<file path="src/rtl/out_of_order_buffer.sv">
// Slot buffer: writes claim the lowest free slot and report its index; reads
// release any valid slot by index, in any order, with zero-latency data.
module out_of_order_buffer #(
  parameter int WIDTH       = 8,
  parameter int DEPTH       = 8,
  parameter int INDEX_WIDTH = $clog2(DEPTH)
) (
  input  logic                   clock,
  input  logic                   resetn,
  output logic                   full,
  output logic                   empty,
  output logic [INDEX_WIDTH:0]   count,
  input  logic                   write_enable,
  input  logic [WIDTH-1:0]       write_data,
  output logic [INDEX_WIDTH-1:0] write_index,
  input  logic                   read_enable,
  input  logic [INDEX_WIDTH-1:0] read_index,
  output logic [WIDTH-1:0]       read_data,
  output logic                   read_hit,
  output logic                   write_overflow,
  output logic                   read_miss
);

  logic [WIDTH-1:0]       r_mem [DEPTH];
  logic [DEPTH-1:0]       r_valid;
  logic                   r_full;
  logic                   r_empty;
  logic [INDEX_WIDTH:0]   r_count;
  logic                   r_write_overflow;
  logic                   r_read_miss;

  logic [INDEX_WIDTH-1:0] w_write_index;
  logic                   w_write_accept;
  logic                   w_read_accept;
  logic [DEPTH-1:0]       w_write_set;
  logic [DEPTH-1:0]       w_read_clear;
  logic [DEPTH-1:0]       w_valid_next;
  logic [INDEX_WIDTH:0]   w_count_next;

  // Lowest free slot wins; when every slot is valid this falls back to 0.
  always_comb begin
    w_write_index = '0;
    for (int i = DEPTH - 1; i >= 0; i--) begin
      if (!r_valid[i]) w_write_index = INDEX_WIDTH'(i);
    end
  end

  // Write is taken when write_enable && !full; read is taken when
  // read_enable && valid[read_index]. Both use pre-edge state, so they never
  // target the same slot and a freed slot is writable only the next cycle.
  assign w_write_accept = write_enable & ~r_full;
  assign w_read_accept  = read_enable & r_valid[read_index];
  assign w_write_set    = w_write_accept ? (DEPTH'(1) << w_write_index) : '0;
  assign w_read_clear   = w_read_accept  ? (DEPTH'(1) << read_index)    : '0;
  assign w_valid_next   = (r_valid | w_write_set) & ~w_read_clear;

  always_comb begin
    w_count_next = '0;
    for (int i = 0; i < DEPTH; i++) begin
      w_count_next = w_count_next + {{INDEX_WIDTH{1'b0}}, w_valid_next[i]};
    end
  end

  always_ff @(posedge clock) begin
    if (!resetn) begin
      r_valid          <= '0;
      r_full           <= 1'b0;
      r_empty          <= 1'b1;
      r_count          <= '0;
      r_write_overflow <= 1'b0;
      r_read_miss      <= 1'b0;
    end else begin
      r_valid          <= w_valid_next;
      r_full           <= &w_valid_next;
      r_empty          <= ~|w_valid_next;
      r_count          <= w_count_next;
      r_write_overflow <= write_enable & r_full;
      r_read_miss      <= read_enable & ~r_valid[read_index];
    end
  end

  // Payload storage has no reset; a reset cycle also blocks the write.
  always_ff @(posedge clock) begin
    if (resetn && w_write_accept) r_mem[w_write_index] <= write_data;
  end

  assign write_index    = w_write_index;
  assign read_data      = r_mem[read_index];
  assign read_hit       = r_valid[read_index];
  assign full           = r_full;
  assign empty          = r_empty;
  assign count          = r_count;
  assign write_overflow = r_write_overflow;
  assign read_miss      = r_read_miss;

endmodule

</file>
<file path="config.mk">
export PLATFORM = ihp-sg13g2
export DESIGN_NAME = out_of_order_buffer
export DESIGN_NICKNAME = d
export VERILOG_FILES = /design/src/rtl/out_of_order_buffer.sv
export SDC_FILE = /design/constraint.sdc
export NUM_CORES = 1
export LEC_CHECK = 0
export BUFFER_PORTS_ARGS = -buffer_cell sg13g2_buf_2
export CORE_ASPECT_RATIO = 0.75
export CORE_MARGIN = 20
export CORE_UTILIZATION = 42
export CTS_BUF_LIST = sg13g2_buf_4 sg13g2_buf_8 sg13g2_buf_16
export CTS_CLUSTER_DIAMETER = 100
export DETAILED_ROUTE_END_ITERATION = 10
export GPL_ROUTABILITY_DRIVEN = 0
export PLACE_DENSITY = 0.68
export SYNTH_ARGS = -nofsm -noshare
export SYNTH_HDL_FRONTEND = slang
export SYNTH_SLANG_ARGS = --single-unit
</file>
<file path="constraint.sdc">
create_clock -name clock -period 1.7 [get_ports clock]
set_clock_uncertainty 0.05 [all_clocks]
set_input_delay 0.085 -clock clock [delete_from_list [all_inputs] [get_ports clock]]
set_output_delay 0.085 -clock clock [all_outputs]
set_load 0.01 [all_outputs]
</file>
==> results of run 1 <==
-- flip-flops by register name (all words and copies together) (netlist names) --
name            cells
r_mem              64
r_valid             8
count               3
empty               1
full                1
read_miss           1
write_overflow      1
-- synth_stat cells --
cell	n
dfrbpq_1	79
mux2_1	77
buf_1	29
nand2_1	20
mux4_1	18
a21oi_1	14
nor2_1	14
o21ai_1	13
nand3_1	9
nand4_1	8
and2_1	7
inv_1	7
nor3_1	7
nor4_1	7
a21o_1	6
and4_1	6
buf_2	6
buf_8	6
nor2b_1	6
or4_1	6
a221oi_1	4
and3_1	4
buf_4	4
nand2b_1	4
a22oi_1	3
buf_16	3
nand2_2	2
nor2b_2	2
a21o_2	1
and4_2	1
nand3b_1	1
nor2_2	1
or2_1	1
or3_2	1
tiehi	1
xnor2_1	1
-- cells in the final DEF, fill, tap and decap left out, types with 5 or more instances in the layout --
cell / count
a21o_1: 6
a21oi_1: 11
and2_1: 7
and4_1: 5
buf_1: 83
buf_16: 16
buf_2: 49
dfrbpq_1: 75
dlygate4sd3_1: 10
inv_1: 7
mux2_1: 76
mux4_1: 18
nand2_1: 18
nand3_1: 9
nand4_1: 8
nor2_1: 14
nor2b_1: 6
nor3_1: 6
nor4_1: 5
o21ai_1: 13
or4_1: 6
tiehi: 79
-- power by group through the flow --
stage | clock (uW) | sequential [uW] | combinational [uW]
final | 2010 | 2750 | 424
after global routing | 2100 | 2760 | 461
after CTS | 2040 | 2750 | 419
after detailed placement | 0 | 2770 | 387
after global placement | 0 | 2770 | 379
after floorplan | 0 | 2760 | 310
-- worst register-to-register path: cells and delay by family (launching register included) --
kind	cells	stage delay (ns)
mux	1	0.20
simple gates	3	0.52
buf+inv	2	0.25
flops	1	0.19
compound gates	3	0.43
-- through the flow --
| stage | std cells | area, sq um | total power, uW |
|---|---|---|---|
| floorplan | 457 | 8650 | 3060 |
| global placement | 522 | 8980 | 3150 |
| detailed placement | 522 | 8980 | 3160 |
| CTS | 568 | 10100 | 5210 |
| global route | 574 | 10200 | 5320 |
| finish | 574 | 10200 | 5180 |
-- timing repair --
item,CTS,global route
endpoints found under the hold margin,52,3
setup buffers,19,5
setup endpoints to repair,11,12
hold buffers,9,1
pin swaps,14,11
gates resized for setup,16,7
-- final cells by class --
cell class	instances	area (sq um)	area share
Clock buffer	17	749	0.0736
Clock inverter	1	5.44	0.000535
Inverter	7	39.9	0.00392
Multi-Input combinational cell	244	3630	0.357
Sequential cell	79	3880	0.381
Tie cell	79	573	0.0563
Timing Repair Buffer	147	1300	0.128
-- kinds of logic (layout without fill, tap and decap cells) --
kind of cell,Yosys count,in the layout,synth area share
muxes,95,95,0.258
buffers and inverters,55,172,0.0790
DFF,79,79,0.479
other,1,79,0.000898
xor gates and xnor gates,1,1,0.00180
and+or+nand+nor,107,107,0.129
AOI/OAI and AO/OA,41,41,0.0527
-- worst max-delay path by stage --
stage | start | endpoint | slack [ns] | cells past startpoint
detailed placement | full$_SDFF_PN0_ | count[2]$_SDFF_PN0_ | -0.12 | 9
global route | full$_SDFF_PN0_ | count[2]$_SDFF_PN0_ | -0.16 | 9
CTS | full$_SDFF_PN0_ | count[2]$_SDFF_PN0_ | -0.02 | 10
floorplan | r_valid[2]$_SDFF_PN0_ | count[2]$_SDFF_PN0_ | 0.007 | 11
global placement | full$_SDFF_PN0_ | count[2]$_SDFF_PN0_ | -0.13 | 10
finish | r_valid[6]$_SDFF_PN0_ | count[2]$_SDFF_PN0_ | -0.06 | 9
-- metal layers --
layer | track usage | wire (microns) | vias up
Metal5 | 0 | 0 | -
Metal4 | 0.000687 | 342 | 0
Metal3 | 0.118 | 7670 | 85
Metal2 | 0.142 | 7180 | 1581
Metal1 | - | - | 1766
==> metrics.csv, run 1 <==
metric,value,unit
outcome,finished with violations,
violations,"fanout limit, setup timing",
required,1.83,ns
pwr-share-comb,0.082,
slew_headroom,0.854,
holdPathEnd,empty$_SDFF_PN1_,
worst-path-buf-inv,2,
cts.clk_slew.worst_paths,0.03,ns
fillers,989,
reg2reg_to,count[2]$_SDFF_PN0_,
yosysWarnings,1,
internal_power,4350,uW
clock-root-buffer,buf_8,
drv_cap,0,
dp_hpwl,11.1,mm
clock_path_buffers,2,
finalSetupViolCount,2,
grt_util_all_layers,0.0647,
taps,0,
dieHeight,160,microns
synthTopCellsByArea,"dfrbpq_1 48%, mux2_1 17%, mux4_1 8.5%",
reg2regPathDepth,9,
dr.pass1.iters,4,
via_count,3432,
avgRoutedWirePerCell,26.5,microns
drc_errors,0,
drv_slew,0,
hold_viol_final,0,
cts_sinks,79,
routed_via_density,5.98,
rows,31,
post-place-ws,-0.121,ns
grt_first_pass_wirelength,23.6,mm
grt_max_degree,17,
p_sw,831,uW
tns,-0.0848,ns
core,18700,sq um
cp.arrival,1.89,ns
tightest_slew,0.366,ns
postRouteAntennaNets,0,
period_share,1.03,
whs,0.0650,ns
fp.dieW,200,microns
syn_avg_cell_area,21.3,sq um
num_antenna_cells,0,
startpoint_type,flip-flop,
area_growth,25.9,%
start_util,0.432,
fin_ws,-0.0586,ns
nNetsFinal,590,
swShare,0.160,
pwr-share-seq,0.531,
ir_drop,0.00645,V
period_needed,1.76,ns
rsz0062_at_grt,yes,
portBuffers,34,
clkPwrFrac,0.388,
worstPathMaxFanout,4,
r2r_start,r_valid[6]$_SDFF_PN0_,
synth_top_area_share,0.479,
crit_family,simple AND/OR/NAND/NOR gates,
totalWireLength,15.2,mm
p_leak,0.605,uW
cts_buffers,17,
drv_fanout,1,
synth_seq_cells,79,
whs_path_depth,3,
yosysTopAreaCell,dfrbpq_1,
insertion_delay,0.30,ns
syn-instance-count,379,
crit_slowest_cell,nand4_1,
path_class,flip-flop to flip-flop,
tritoncts,done,
critPathMaxStageDelay,0.24,ns
crit_chain,"buf_1, o21ai_1, buf_1, nand4_1, nand2b_1, a21o_2, nand4_1, a221oi_1, mux2_1",
final_util,0.543,
hp-start,resetn,
powerDensity,509,nW/um^2
ios,35,
syn_area,8080,sq um
yosysSeqAreaShare,0.479,
htree_levels,4,
grt_pass1_vias,3630,
grt_overflow,0,
antenna_found_initial,0,
synth.distinct_cells,36,
critical_path.endpoint_type,flip-flop,
initialDrtViolationCount,166,
die_area,32100,sq um
max_freq,569,MHz
drive_gt1_frac,0.166,
hp-class,input pin to flip-flop,
r2r_setup_slack,-0.06,ns
(Power assumes the default switching activity.)
==> inputs of run 2 (changes only) <==
==> constraint.sdc (replaced) <==
create_clock -name clock -period 1.42 [get_ports clock]
set_clock_uncertainty 0.05 [all_clocks]
set_input_delay 0.071 -clock clock [delete_from_list [all_inputs] [get_ports clock]]
set_output_delay 0.071 -clock clock [all_outputs]
set_load 0.01 [all_outputs]
==> run 2 against run 1 <==
The run still ends with fanout limit, setup timing unresolved. Final area grew 8.0%. Sequential share of layout area shrank 2.7 points. Final cell count grew 12%. Clock-buffer cell count is the same. Register-to-register slack lost 0.32 ns. Global-route usage grew 0.39 points. Core utilization grew 4.3 points. Critical path depth grew 2. Clock power grew 23%. Largest cell class unchanged. Largest power group unchanged.
==> metrics.csv, run 2 (same netlist as run 1, synthesis figures left out) <==
metric,value,unit
outcome,finished with violations,
violations,"fanout limit, setup timing",
final_util,0.587,
whs,0.0609,ns
cts_sinks,79,
taps,0,
dp_hpwl,11.8,mm
largest_register_ffs,64,
largest-register,r_mem,
routed_via_density,5.73,
period_needed,1.80,ns
powerDensity,575,nW/um^2
core,18700,sq um
final_cell_area,11000,sq um
dr.pass1.iters,4,
grt_max_degree,17,
area_growth,35.9,%
hp-class,input pin to flip-flop,
num_antenna_cells,0,
final_common_cell,buf_1,
drt-metal2-wl,8.24,mm
via_count,3682,
slew_headroom,0.845,
rsz0062_at_grt,yes,
avgRoutedWirePerCell,26.0,microns
p_leak,0.573,uW
critical_path.endpoint_type,flip-flop,
finalSetupViolCount,35,
insertion_delay,0.30,ns
r2r_start,r_valid[3]$_SDFF_PN0_,
hp-start,resetn,
cts_buffers,17,
startpoint_type,flip-flop,
drv_fanout,1,
postRouteAntennaNets,0,
layout_common_cells,"115 x buf_1, 79 x tiehi, 77 x mux2_1",
initialDrtViolationCount,209,
grt_pass1_vias,3748,
fin_ws,-0.377,ns
fillers,917,
holdPathEnd,empty$_SDFF_PN1_,
dpl_cell_area,9380,sq um
tns,-3.84,ns
worstPathMaxFanout,4,
start_util,0.432,
totalWireLength,16.7,mm
tightest_slew,0.388,ns
drv_slew,0,
ios,35,
drive_gt1_frac,0.208,
whs_path_depth,3,
reg2reg_to,count[2]$_SDFF_PN0_,
clock_path_buffers,2,
ir_drop,0.0150,V
die_area,32100,sq um
drc_errors,0,
path_class,flip-flop to flip-flop,
tritoncts,done,
dieHeight,160,microns
finalPower,6320,uW
reg2regPathDepth,11,
htree_levels,4,
max_freq,557,MHz
period_share,1.27,
wl_metal3,7.64,mm
clock-root-buffer,buf_8,
grt_util_all_layers,0.0686,
wl_metal4,830,microns
grt_overflow,0,
r2r_setup_slack,-0.38,ns
drv_cap,0,
required,1.55,ns
hold_viol_final,0,
grt_first_pass_wirelength,24.8,mm
nNetsFinal,645,
cts.clk_slew.worst_paths,0.03,ns
fp.dieW,200,microns
cp.arrival,1.93,ns
portBuffers,34,
rows,31,
antenna_found_initial,0,
[run 2: cell count changes in the layout (fill, tap and decap cells not counted), sizes merged]
cell,change
buf,+55
inv,+14
[run 2: layout make-up]
type                    count  area (sq um)  area share
flip-flops and latches     79          3880       0.354
multi-input cells         244          3700       0.337
repair buffers            202          1950       0.178
inverters                   7          45.4     0.00413
clock buffers              17           749      0.0682
clock inverters            15          81.6     0.00743
tie cells                  79           573      0.0522
[run 2: how the worst max path moves through the flow]
stage / cells after the start / to / start
after floorplan: 12 / count[2]$_SDFF_PN0_ / full$_SDFF_PN0_
after global placement: 10 / count[2]$_SDFF_PN0_ / read_index[0]
after detailed placement: 11 / count[2]$_SDFF_PN0_ / full$_SDFF_PN0_
after CTS: 8 / count[2]$_SDFF_PN0_ / r_valid[4]$_SDFF_PN0_
after global routing: 12 / count[2]$_SDFF_PN0_ / full$_SDFF_PN0_
final: 11 / count[2]$_SDFF_PN0_ / r_valid[3]$_SDFF_PN0_
[run 2: worst max-delay path, stage by stage (launching register included)]
cell and delay (ns):
dfrbpq_2 0.22, nand4_1 0.09, or4_1 0.23, buf_2 0.09, buf_1 0.07, nand4_1 0.04, buf_2 0.10, nand2b_1 0.12
nand3_1 0.09, nand4_1 0.13, a221oi_1 0.25, mux2_1 0.20
[run 2: stage by stage]
stage                     setup WS (ns)  std cells
after global placement           -0.298        566
after detailed placement         -0.342        566
final                            -0.377        643
after global routing             -0.454        643
after CTS                        -0.286        627
after floorplan                  -0.248        457
[run 2: what timing repair did]
action / CTS / global route
setup buffers: 19 / 18
hold endpoints to repair: 66 / 0
cloned: 0 / 0
resized for setup: 20 / 41
pin swaps: 21 / 20
hold buffers: 10 / 0
setup endpoints to repair: 42 / 72
[run 2: power breakdown]
part / internal [uW] / switching [uW] / total (uW)
sequential: 3240 / 56.0 / 3290
clock: 1720 / 760 / 2480
combinational: 316 / 232 / 548
total: 5270 / 1050 / 6320
[run 2: metal layers]
metal   GRT usage  part of all wire  vias to the layer above
Metal4          0             0.050                        0
Metal2      0.158              0.49                     1656
Metal5          0                 0                        -
Metal1          -                 -                     1891
Metal3      0.120              0.46                      135
==> inputs of run 3 (changes only) <==
--- a/config.mk
+++ b/config.mk
@@ -8,12 +8,12 @@
 export BUFFER_PORTS_ARGS = -buffer_cell sg13g2_buf_2
 export CORE_ASPECT_RATIO = 0.75
 export CORE_MARGIN = 20
-export CORE_UTILIZATION = 42
+export CORE_UTILIZATION = 54
 export CTS_BUF_LIST = sg13g2_buf_4 sg13g2_buf_8 sg13g2_buf_16
 export CTS_CLUSTER_DIAMETER = 100
 export DETAILED_ROUTE_END_ITERATION = 10
 export GPL_ROUTABILITY_DRIVEN = 0
-export PLACE_DENSITY = 0.68
+export PLACE_DENSITY = 0.83
 export SYNTH_ARGS = -nofsm -noshare
 export SYNTH_HDL_FRONTEND = slang
 export SYNTH_SLANG_ARGS = --single-unit
==> run 3 against run 2 <==
The flow still finishes with violations (fanout limit, setup timing). Final area decreased by 2.9%. Final cell count decreased by 5.8%. Clock-buffer cell count unchanged. Flip-flop and latch count unchanged. Total power decreased by 0.84%. Maximum frequency decreased by 2.6%. Setup slack got worse by 0.048 ns. Core utilization increased by 15 points. Global-route usage increased by 1.8 points. First-iteration DRC count increased by 94%. Sequential power about the same. Via count increased by 5.4%. Largest cell class unchanged. Highest routed layer is now Metal5.
==> metrics.csv, run 3 (same netlist as run 1, synthesis figures left out) <==
metric,value,unit
outcome,finished with violations,
violations,"fanout limit, setup timing",
ios,35,
grt_util_all_layers,0.0863,
insertion_delay,0.29,ns
powerDensity,588,nW/um^2
cts.clk_slew.worst_paths,0.03,ns
final_common_cell,buf_1,
cts_buffers,17,
dieHeight,146,microns
nNetsFinal,622,
drive_gt1_frac,0.195,
max_freq,542,MHz
r2r_start,r_valid[0]$_SDFF_PN0_,
top_usage_layer,Metal2,
finalSetupViolCount,7,
grtUsagemetal2,0.213,
drc_errors,0,
drv_slew,0,
dr.pass1.iters,5,
worst-path-buf-inv,4,
hold_viol_final,0,
period_share,1.30,
core,14400,sq um
via_count,3881,
cp.arrival,1.97,ns
tightest_slew,0.372,ns
stdcell_count,606,
hp-start,resetn,
fillers,539,
critPathMaxStageDelay,0.21,ns
crit_family,compound AO/OA/AOI/OAI gates,
grt_pass1_vias,3864,
grt_use_metal4,0.00272,
slew_headroom,0.852,
holdPathEnd,empty$_SDFF_PN1_,
dp_hpwl,11.7,mm
tns,-1.54,ns
worstPathMaxFanout,5,
wl_metal4,1.58,mm
period_needed,1.84,ns
postRouteAntennaNets,0,
portBuffers,34,
htree_levels,4,
routed_via_density,6.40,
drv_cap,0,
antenna_found_initial,0,
grt_first_pass_wirelength,26.0,mm
ir_drop,0.0146,V
start_util,0.561,
die_area,26500,sq um
grt_max_degree,17,
tritoncts,done,
fin_ws,-0.424,ns
p_leak,0.331,uW
crit_chain,"buf_8, nand3_1, buf_1, a22oi_1, o21ai_1, buf_1, buf_1, a221oi_1, nor4_2, a221oi_1, mux2_1",
clock-root-buffer,buf_8,
grt_use_metal3,0.139,
rows,27,
taps,0,
drt-metal2-wl,8.46,mm
reg2reg_to,count[2]$_SDFF_PN0_,
drv_fanout,1,
grt_overflow,0,
final_util,0.740,
area_growth,31.9,%
rsz0062_at_grt,yes,
fp.dieW,181,microns
largest_register_ffs,64,
reg2regPathDepth,11,
critical_path.endpoint_type,flip-flop,
cp_common_cell,buf_1,
totalWireLength,17.9,mm
required,1.55,ns
initialDrtViolationCount,405,
r2r_setup_slack,-0.42,ns
cts_sinks,79,
crit_slowest_cell,dfrbpq_1,
clock_path_buffers,2,
whs_path_depth,3,
largest-register,r_mem,
layout_common_cells,"102 x buf_1, 79 x tiehi, 77 x mux2_1",
path_class,flip-flop to flip-flop,
startpoint_type,flip-flop,
num_antenna_cells,0,
hp-class,input pin to flip-flop,
wl_metal3,7.79,mm
avgRoutedWirePerCell,29.6,microns
dpl.cell_count,560,
-- run 3: changes by cell type in the layout (fill, tap and decap cells not counted), sizes merged --
| cell | previous run | this run |
|---|---|---|
| inv | 22 | 8 |
| buf | 209 | 186 |
-- run 3: worst reg2reg max path, stage by stage, from the launching register on --
cell and delay, ns:
dfrbpq_1 0.21, buf_8 0.10, nand3_1 0.13, buf_1 0.11, a22oi_1 0.15, o21ai_1 0.13, buf_1 0.10, buf_1 0.08
a221oi_1 0.16, nor4_2 0.09, a221oi_1 0.21, mux2_1 0.21
-- run 3: repair_timing --
action                                 in CTS  in global routing
endpoints found under the hold margin      64                  0
hold buffers                               10                  0
resized for setup                          20                 33
gates cloned                                0                  0
setup endpoints to repair                  37                 58
setup buffers                               8                 11
pin swaps                                  12                 19
-- run 3: cell type report --
class	count	area, sq um	area share
Clock inverter	1	5.44	0.000510
Clock buffer	17	749	0.0703
Sequential cell	79	3880	0.364
Multi-Input combinational cell	244	3680	0.345
Tie cell	79	573	0.0538
Inverter	7	39.9	0.00374
Timing Repair Buffer	179	1730	0.163
-- run 3: worst max path at each step --
| stage | from | end | slack (ns) | cells after the start |
|---|---|---|---|---|
| floorplan | full$_SDFF_PN0_ | count[2]$_SDFF_PN0_ | -0.25 | 12 |
| global route | r_valid[3]$_SDFF_PN0_ | count[2]$_SDFF_PN0_ | -0.56 | 9 |
| CTS | full$_SDFF_PN0_ | count[2]$_SDFF_PN0_ | -0.34 | 10 |
| finish | r_valid[0]$_SDFF_PN0_ | count[2]$_SDFF_PN0_ | -0.42 | 11 |
| detailed placement | full$_SDFF_PN0_ | count[2]$_SDFF_PN0_ | -0.45 | 10 |
| global placement | full$_SDFF_PN0_ | count[1]$_SDFF_PN0_ | -0.34 | 10 |
-- run 3: layer usage --
layer | share of wire | vias to the layer above
Metal5 | 0.0051 | -
Metal4 | 0.088 | 12
Metal3 | 0.43 | 268
Metal2 | 0.47 | 1774
Metal1 | - | 1827
-- run 3: stage by stage --
| step | area [sq um] | total power [uW] | hold WS (ns) | setup slack, ns |
|---|---|---|---|---|
| 6_report | 10700 | 6270 | 0.0886 | -0.424 |
| 5_1_grt | 10700 | 6420 | 0.0911 | -0.559 |
| 4_1_cts | 10400 | 6250 | 0.0719 | -0.335 |
| 3_5_place_dp | 9340 | 3810 | 0.193 | -0.454 |
| 3_3_place_gp | 9340 | 3780 | 0.188 | -0.343 |
| 2_1_floorplan | 8670 | 3670 | 0.109 | -0.248 |
-- run 3: power breakdown --
part	switching (uW)	internal, uW
registers	62.1	3240
clock network	718	1690
logic	248	315
